**src/rtl/umi_pkg.sv**
```systemverilog
// rtl/umi_pkg.sv - UMI command field layout, opcodes and checker state encoding
package umi_pkg;

    localparam int OPC_LSB  = 0;
    localparam int OPC_W    = 5;
    localparam int SIZE_LSB = 5;
    localparam int SIZE_W   = 3;
    localparam int LEN_LSB  = 8;
    localparam int LEN_W    = 8;

    localparam logic [OPC_W-1:0] UMI_REQ_RD   = 5'h01;
    localparam logic [OPC_W-1:0] UMI_REQ_WR   = 5'h03;
    localparam logic [OPC_W-1:0] UMI_REQ_RDMA = 5'h07;

    typedef enum logic [1:0] {
        ST_IDLE = 2'd0,
        ST_RUN  = 2'd1,
        ST_DONE = 2'd2
    } state_t;

endpackage

```
**src/rtl/umi_checker_mask.sv**
```systemverilog
// rtl/umi_checker_mask.sv - expected-command to byte-enable mask and no-payload flag
module umi_checker_mask
    import umi_pkg::*;
#(
    parameter int DW = 512
) (
    input  logic [15:0]     cmd,
    output logic [DW/8-1:0] byte_mask,
    output logic            nocompare
);

    localparam int NB = DW / 8;

    logic [LEN_W-1:0]  len;
    logic [SIZE_W-1:0] size;
    logic [OPC_W-1:0]  opc;
    logic [16:0]       nbytes;
    logic [16:0]       nbytes_sat;

    assign len  = cmd[LEN_LSB +: LEN_W];
    assign size = cmd[SIZE_LSB +: SIZE_W];
    assign opc  = cmd[OPC_LSB +: OPC_W];

    // Byte count (LEN+1) << SIZE, clamped to the bus width; read opcodes carry no payload
    always_comb begin
        nbytes     = ({9'd0, len} + 17'd1) << size;
        nbytes_sat = (nbytes > 17'(NB)) ? 17'(NB) : nbytes;
        nocompare  = (opc == UMI_REQ_RD) || (opc == UMI_REQ_RDMA);
        byte_mask  = '0;
        for (int i = 0; i < NB; i++) begin
            byte_mask[i] = (17'(i) < nbytes_sat);
        end
    end

endmodule

```
**config.mk**
```make
export PLATFORM = asap7
export DESIGN_NAME = umi_checker_mask
export DESIGN_NICKNAME = d
export VERILOG_FILES = /design/src/rtl/umi_pkg.sv /design/src/rtl/umi_checker_mask.sv
export SDC_FILE = /design/constraint.sdc
export NUM_CORES = 1
export LEC_CHECK = 0
export BUFFER_PORTS_ARGS = -buffer_cell BUFx2_ASAP7_75t_R
export CAP_MARGIN = 20
export CORE_UTILIZATION = 45
export CORNER = TC
export DETAILED_ROUTE_END_ITERATION = 16
export MAX_ROUTING_LAYER = M5
export PLACE_DENSITY = 0.8
export SYNTH_ARGS = -nofsm -noshare
export SYNTH_HDL_FRONTEND = slang
export SYNTH_SLANG_ARGS = --single-unit
```
**constraint.sdc**
```tcl
# times in ps, capacitances in fF
create_clock -name vclk -period 695
set_input_delay 69.5 -clock vclk [all_inputs]
set_output_delay 69.5 -clock vclk [all_outputs]
set_load 2 [all_outputs]
```
==> impl_metrics.yaml, run 1 <==
timing:
  fmax_mhz: 1720
  setup_viol: 0
  final-max-slew-violation-count: 0
  period_needed_ps: 582
  period_share_pct: 83.8
  hold_viol_final: 0
  finalSetupTns_ps: 0
  relSlewSlack_pct: 65.2
  rsz0062_at_grt: "no"
  setup_ws_ps: 113
  tightest_slew_ps: 111
place:
  pre_cts_slack_ps: 116
  dp_hpwl_um: 511
  gp_congestion: 0.580
  numPortBuffers: 80
  dpl.cell_count: 336
setup_path:
  critPathArrivalTime_ps: 513
  crit_type: "input port to output port"
  required_ps: 626
  critPathMaxFanout: 25
  cp-start-kind: "input port"
  cp-end-kind: "output port"
routing:
  post_drt_wl_per_cell_um: 1.84
  vias: 2424
  wirelength_um: 618
  dr.pass1.iters: 3
  drt_iter0_markers: 72
  viasPerCell: 7.21
  drc: 0
  postRouteAntennaNets: 0
cells_and_area:
  antennaDiodeCount: 0
  drive_above_1_share_pct: 65.1
  syn2layout_area_growth_pct: 23.5
  nFlopsAndLatches: 0
  finalNetCount: 302
  fin_cells: 336
  layout_common_cells: "BUFx2, OA21x2, OR2x2, AND2x2, OR3x1"
  final_common_cell: "BUFx2"
  regArea_um2: 0
  clkbuf_count: 0
hold_path:
  hold_path_class: "input port to output port"
  worstHoldStart: "cmd[0]"
  hold_depth: 3
  hold_end: "nocompare"
global_route:
  grt_start_max_net_pins: 26
  grt_pass1_wl_um: 1020
  grt_pass1_vias: 2200
  grt_overflow: 0
  grt_usage_pct: 11.2
synthesis:
  synth_cell_type_count: 35
  syn_nets: 238
  yosys_warnings: 1
  synth-seq-area-share_pct: 0
  netlist_area_um2: 23.4
  synth_cells: 222
  syn_avg_cell_area_um2: 0.105
floorplanning:
  die_y_um: 9.21
  die_x_um: 9.21
  core.rowCount: 26
  core_area_um2: 50.4
  pin_count: 81
  die-area_um2: 84.9
  initial_utilization_pct: 46.4
pwr:
  ir_worst_vdd_uv: 295
  p_leak_nw: 29.6
  p_per_area_nw_per_um2: 1510
outcome:
  status: "complete, no violations"
clock_tree:
  postCtsHoldBufs: 0
  cts_resized: 0
  cts_setup_buffers: 0
job:
  maxCapViolCount: 0
[Yosys cell counts, drive strengths merged]
cell / n / area share (%)
OA21: 36 / 16
OR2: 20 / 7.5
AND2: 18 / 6.7
BUF: 18 / 7.8
OR3: 16 / 6.0
AO21: 15 / 5.7
AND3: 14 / 5.2
NAND2: 11 / 4.1
OA211: 11 / 5.5
OR4: 8 / 3.5
NOR2: 7 / 2.6
AOI21: 5 / 2.5
INV: 5 / 0.93
OA22: 5 / 3.1
AND4: 4 / 1.7
AO211: 4 / 4.0
OAI21: 4 / 2.0
AOI211: 3 / 2.2
NAND3: 3 / 2.1
OA31: 3 / 2.8
OR5: 3 / 1.5
AO31: 2 / 2.0
AND5: 1 / 1.2
AO221: 1 / 0.62
AOI221: 1 / 0.87
MAJ: 1 / 0.56
OA33: 1 / 0.62
TIEHI: 1 / 0.19
XNOR2: 1 / 0.68
[metrics by stage]
stage                     utilization [%]  hold slack (ps)  total power [mW]  area, um^2
after detailed placement             57.4              188            0.0437        28.9
after global routing                 57.4              190            0.0456        28.9
after floorplan                         -              156            0.0354        23.4
final                                57.4              188            0.0438        28.9
after global placement               57.4              187            0.0434        28.9
after CTS                            57.4              188            0.0437        28.9
[worst max path at each step]
stage                     to  cells after the start  slack, ps   start
2_1_floorplan  byte_mask[10]                     10        228  cmd[5]
3_3_place_gp   byte_mask[10]                     10        120  cmd[5]
3_5_place_dp   byte_mask[10]                     10        116  cmd[5]
4_1_cts        byte_mask[10]                     10        116  cmd[5]
5_1_grt        byte_mask[10]                     10        100  cmd[5]
6_report       byte_mask[10]                     10        113  cmd[5]
[final cells by class]
cell class                 instances  area (um^2)
fill                             292         21.5
inverter                           5        0.219
multi-input combinational        198         21.3
tap                               52         1.52
tie                                1       0.0437
timing repair buffer              80         5.83
[power breakdown]
group / leakage (nW) / switching [mW] / internal (mW)
sequential: 0 / 0 / 0
combinational: 29.6 / 0.0241 / 0.0196
clock: 0 / 0 / 0
total: 29.6 / 0.0241 / 0.0196
[per-layer routing]
layer  part of all wire [%]  up-vias  global-route usage [%]  wire length, um
M1                        -      961                       -                -
M2                       39     1240                    20.1              238
M3                       49      190                    19.0              303
M4                       10       33                    1.38               62
M5                      2.3        0                   0.497               14
M6                        0        0                       -                0
M7                        0        -                       -                0
[kinds of logic after synthesis]
group                    Yosys count  share of synthesized area (%)
other                              1                          0.187
buffers and inverters             23                           8.78
AND/OR/NAND/NOR                  105                           42.2
XOR/XNOR                           1                          0.685
adder cells (fa/ha/maj)            1                          0.560
AO/OA/AOI/OAI                     91                           47.6
[critical path: stages]
cell     delay [ps]
BUFx2            38
OR2x2            37
OA21x2           25
OA211x2          41
OA21x2           30
AO21x1           52
OR4x2            89
OR5x1            67
OA211x2          36
BUFx2            23
Note: power is estimated with default switching activity, not from simulation.
==> inputs of run 2 (changes only) <==
- ABC_AREA: unset -> 1
- PLACE_DENSITY: 0.8 -> 0.77
- clock period: 695 -> 552 ps (I/O delays scaled with it)
==> run 2 against run 1 <==
Sequential share of layout area is the same. Via count grew 12%. Synthesized area grew 27%. Hold slack lost 28 ps. Critical path type unchanged. Combinational power grew 47%. Die area grew 21%. Highest routed layer unchanged. Flip-flop and latch count is the same. Total power grew 47%. Critical path depth grew 6.
==> impl_metrics.yaml, run 2 <==
routing:
  drt_iter0_markers: 53
  wirelength_um: 712
  dr.pass1.iters: 3
  vias: 2724
  postRouteAntennaNets: 0
  drc: 0
  viasPerCell: 6.12
  post_drt_wl_per_cell_um: 1.60
cells_and_area:
  syn2layout_area_growth_pct: 29.0
  antennaDiodeCount: 0
  layout_common_cells: "BUFx2, NOR2x1, INVx1, AOI21x1, NAND2x1"
  fillers: 381
  drive_above_1_share_pct: 33.1
  fin_util_pct: 60.5
  regArea_um2: 0
  finalNetCount: 405
  final_common_cell: "BUFx2"
  multi_input_area_um2: 26.5
  clkbuf_count: 0
  nFlopsAndLatches: 0
timing:
  tightest_slew_ps: 102
  period_share_pct: 96.8
  setup_ws_ps: 17.4
  hold_viol_final: 0
  relSlewSlack_pct: 68.0
  fmax_mhz: 1870
  setup_viol: 0
  period_needed_ps: 535
  final-max-slew-violation-count: 0
pwr:
  power.internal_uw: 22.6
  switching_share_pct: 64.9
  pwr-share-comb_pct: 100.0
  p_leak_nw: 33.7
  power_switching_uw: 41.8
  power_frac_seq_pct: 0
  ir_worst_vdd_uv: 429
  p_per_area_nw_per_um2: 1680
  p_clk_share_pct: 0
global_route:
  grt_start_max_net_pins: 12
  grt_usage_pct: 11.2
  grt_pass1_wl_um: 1180
  grt_pass1_vias: 2625
  grt_overflow: 0
place:
  dp_hpwl_um: 630
  pre_cts_slack_ps: -0.896
  gp_congestion: 0.607
  numPortBuffers: 80
floorplanning:
  die-area_um2: 103
  die_x_um: 10.1
  core_area_um2: 63.4
  pin_count: 81
  core.rowCount: 29
  die_y_um: 10.1
  initial_utilization_pct: 46.9
setup_path:
  startpoint: "cmd[6]"
  cp-end-kind: "output port"
  critPathArrivalTime_ps: 479
  critPathMaxFanout: 11
  crit_type: "input port to output port"
  required_ps: 497
  cp-start-kind: "input port"
synthesis:
  synth-seq-area-share_pct: 0
  netlist_area_um2: 29.7
  syn_nets: 314
  yosys_warnings: 1
  synthTopCellsByCount: "INVx1, NOR2x1, AOI21x1"
  yosysTopAreaCellShare_pct: 19.6
  syn_avg_cell_area_um2: 0.0998
  synth_area_leaders: "AOI21x1, NOR2x1, OAI21x1, NAND2x1, NOR3x1"
  synth_cells: 298
  synth_area_leader_cell: "AOI21x1"
  synth_cell_type_count: 28
hold_path:
  worstHoldStart: "cmd[0]"
  hold_path_class: "input port to output port"
clock_tree:
  postCtsHoldBufs: 0
job:
  maxCapViolCount: 0
outcome:
  status: "complete, no violations"
==> run 2: layout make-up <==
type | count | area share [%]
repair buffers | 100 | 19.9
inverters | 56 | 6.53
multi-input cells | 230 | 69.0
tie cells | 1 | 0.114
well taps | 58 | 4.41
==> run 2: power groups by stage <==
stage               combinational [mW]  sequential (mW)  clock (mW)
floorplan                       0.0481                0           0
finish                          0.0644                0           0
CTS                             0.0630                0           0
detailed placement              0.0630                0           0
global placement                0.0624                0           0
global route                    0.0677                0           0
==> run 2: stage by stage <==
| stage | std cells | setup TNS (ps) | cell area, um^2 | hold WS, ps | power [mW] |
|---|---|---|---|---|---|
| floorplan | 298 | 0 | 29.7 | 128 | 0.0481 |
| global placement | 436 | 0 | 37.3 | 160 | 0.0624 |
| detailed placement | 436 | -0.896 | 37.3 | 160 | 0.0630 |
| CTS | 436 | -1.12 | 37.3 | 161 | 0.0630 |
| global route | 445 | -0.0681 | 38.4 | 162 | 0.0677 |
| finish | 445 | 0 | 38.4 | 160 | 0.0644 |
==> run 2: what timing repair did <==
action                                  4_1_cts  5_1_grt
resized for setup                             0        3
pin swaps                                     0        1
setup buffers                                 0        9
endpoints found under the setup margin        1       35
==> run 2: per-layer routing <==
layer	track usage, %	vias up	routed length (um)	share of wire (%)
M7	-	-	0	0
M6	-	0	0	0
M5	1.10	0	28	3.9
M4	1.70	47	66	9.3
M3	18.7	167	364	51
M2	19.5	1377	252	35
M1	-	1133	-	-
==> run 2: path summary, 6_finish.rpt <==
| kind | to | slack (ps) | cells past startpoint |
|---|---|---|---|
| worst max-delay path | byte_mask[2] | 17 | 16 |
| worst min-delay path | nocompare | 160 | 3 |
==> run 2: logic make-up after synthesis <==
group / count (synthesis) / synth area share [%]
AND/OR/NAND/NOR: 134 / 49.1
buffers and inverters: 67 / 11.9
AO/OA/AOI/OAI: 91 / 36.2
XOR/XNOR: 5 / 2.70
other: 1 / 0.147
==> run 2: critical path, stage by stage <==
cell	delay, ps
BUFx2	27
INVx1	56
AND3x1	53
INVx1	36
OAI21x1	17
AOI21x1	14
NAND2x1	15
NOR2x1	15
AOI21x1	19
NOR2x2	25
BUFx3	33
OAI21x1	17
NAND2x1	26
INVx3	22
AOI22x1	15
BUFx2	29
==> inputs of run 3 (changes only) <==
- CORE_ASPECT_RATIO: unset -> 2
- CORE_MARGIN: unset -> 2
==> run 3 against run 2 <==
Worst setup slack lost 1.9 ps. Hold slack lost 0.095 ps. Flip-flop and latch count stayed put. Non-clock buffer count shrank 5. Total power decreased by 1.0%. Final area grew 0.38%. Via count decreased by 0.88%. Critical endpoint is now byte_mask[16].
==> impl_metrics.yaml, run 3 (synthesized netlist as in run 2, its figures left out) <==
outcome:
  status: "complete, no violations"
setup_path:
  path_buf_inv: 4
  cp_cell_sequence: "BUFx2 -> NAND2x2 -> NOR2x2 -> NAND2x1 -> AOI21x1 -> INVx1 -> NAND2x1 -> AOI21x1 -> AOI21x1 -> INVx1 -> OAI21x1 -> NAND2x1 -> AOI21x1 -> NOR2x1 -> AOI22x1 -> BUFx2"
  critPathTopFamily: "compound AO/OA/AOI/OAI gates"
  cp_slowest_stage_delay_ps: 45
  required_ps: 497
  critPathMaxFanout: 8
  critPathArrivalTime_ps: 481
  crit_type: "input port to output port"
  cp-end-kind: "output port"
  cp-start-kind: "input port"
  crit_slowest_cell: "AOI21x1"
  cpMostUsedCell: "AOI21x1"
cells_and_area:
  finalNetCount: 400
  clkbuf_count: 0
  layout_common_cells: "BUFx2, NOR2x1, INVx1, AOI21x1, NAND2x1"
  antennaDiodeCount: 0
  nFlopsAndLatches: 0
  drive_above_1_share_pct: 32.2
  regArea_um2: 0
  final_common_cell: "BUFx2"
  fin_area_um2: 38.5
  syn2layout_area_growth_pct: 29.5
routing:
  wirelength_um: 809
  postRouteAntennaNets: 0
  post_drt_wl_per_cell_um: 1.74
  viasPerCell: 5.82
  drc: 0
  vias: 2700
  dr.pass1.iters: 4
  drt_iter0_markers: 21
global_route:
  grt_pass1_vias: 2661
  grt_pass1_wl_um: 1280
  grt_overflow: 0
  grt_start_max_net_pins: 15
  grt_usage_pct: 8.10
pwr:
  p_clk_share_pct: 0
  switching_share_pct: 65.4
  p_per_area_nw_per_um2: 1660
  power_uw: 63.8
  p_leak_nw: 32.7
  ir_worst_vdd_uv: 808
  pwr-share-comb_pct: 100.0
  power.internal_uw: 22.0
  power_switching_uw: 41.7
  power_frac_seq_pct: 0
place:
  pre_cts_slack_ps: -15.8
  dpl_cell_area_um2: 37.9
  numPortBuffers: 80
  gp_congestion: 0.587
  dp_hpwl_um: 767
timing:
  fmax_mhz: 1860
  hold_viol_final: 0
  relSlewSlack_pct: 65.1
  period_share_pct: 97.2
  period_needed_ps: 536
  final-max-slew-violation-count: 0
  rsz0062_at_grt: "no"
  fin_hold_ws_ps: 160
  setup_viol: 0
  setup_ws_ps: 15.5
  tightest_slew_ps: 112
floorplanning:
  die-area_um2: 151
  die_x_um: 9.75
  core_area_um2: 62.8
  core.rowCount: 41
  initial_utilization_pct: 47.4
  pin_count: 81
  die_y_um: 15.5
job:
  maxCapViolCount: 0
hold_path:
  hold_path_class: "input port to output port"
clock_tree:
  postCtsHoldBufs: 0
-- run 3: cell types whose count changed in the layout (fill, tap and decap cells not counted) --
| cell | before | now |
|---|---|---|
| NAND3x1 | 10 | 11 |
| NAND3x2 | 4 | 3 |
| INVx1 | 53 | 52 |
| BUFx3 | 19 | 14 |
| INVx2 | 2 | 3 |
-- run 3: power by group through the flow --
stage                     clock network (mW)  logic, mW  registers, mW
after global placement                     0     0.0628              0
final                                      0     0.0638              0
after CTS                                  0     0.0640              0
after floorplan                            0     0.0481              0
after detailed placement                   0     0.0633              0
after global routing                       0     0.0671              0
-- run 3: timing repair --
action | CTS | global route
resized for setup | 1 | 2
setup buffers | 2 | 2
pin swaps | 1 | 3
endpoints found under the setup margin | 17 | 30
-- run 3: through the flow --
stage,cells,util (%),TNS (ps)
global placement,460,60.4,-51.5
global route,464,61.4,0
detailed placement,460,60.4,-134
floorplan,298,-,0
finish,464,61.4,0
CTS,462,61.0,0
-- run 3: cell type report --
class	instances	area, um^2
multi-input combinational	230	26.4
fill	398	24.2
timing repair buffer	95	7.20
inverter	56	2.52
tie	1	0.0437
tap	82	2.39
-- run 3: path summary, 6_finish.rpt --
check | start | endpoint | slack (ps) | cells after the start
max | cmd[8] | byte_mask[16] | 16 | 16
min | cmd[0] | nocompare | 160 | 3
-- run 3: metal layers --
layer	global-route usage, %	routed length [um]	vias up	part of all wire (%)
M7	-	0	-	0
M2	9.16	229	1399	28
M3	16.3	473	129	58
M4	1.15	41	48	5.1
M5	2.73	66	0	8.2
M6	-	0	0	0
M1	-	-	1124	-
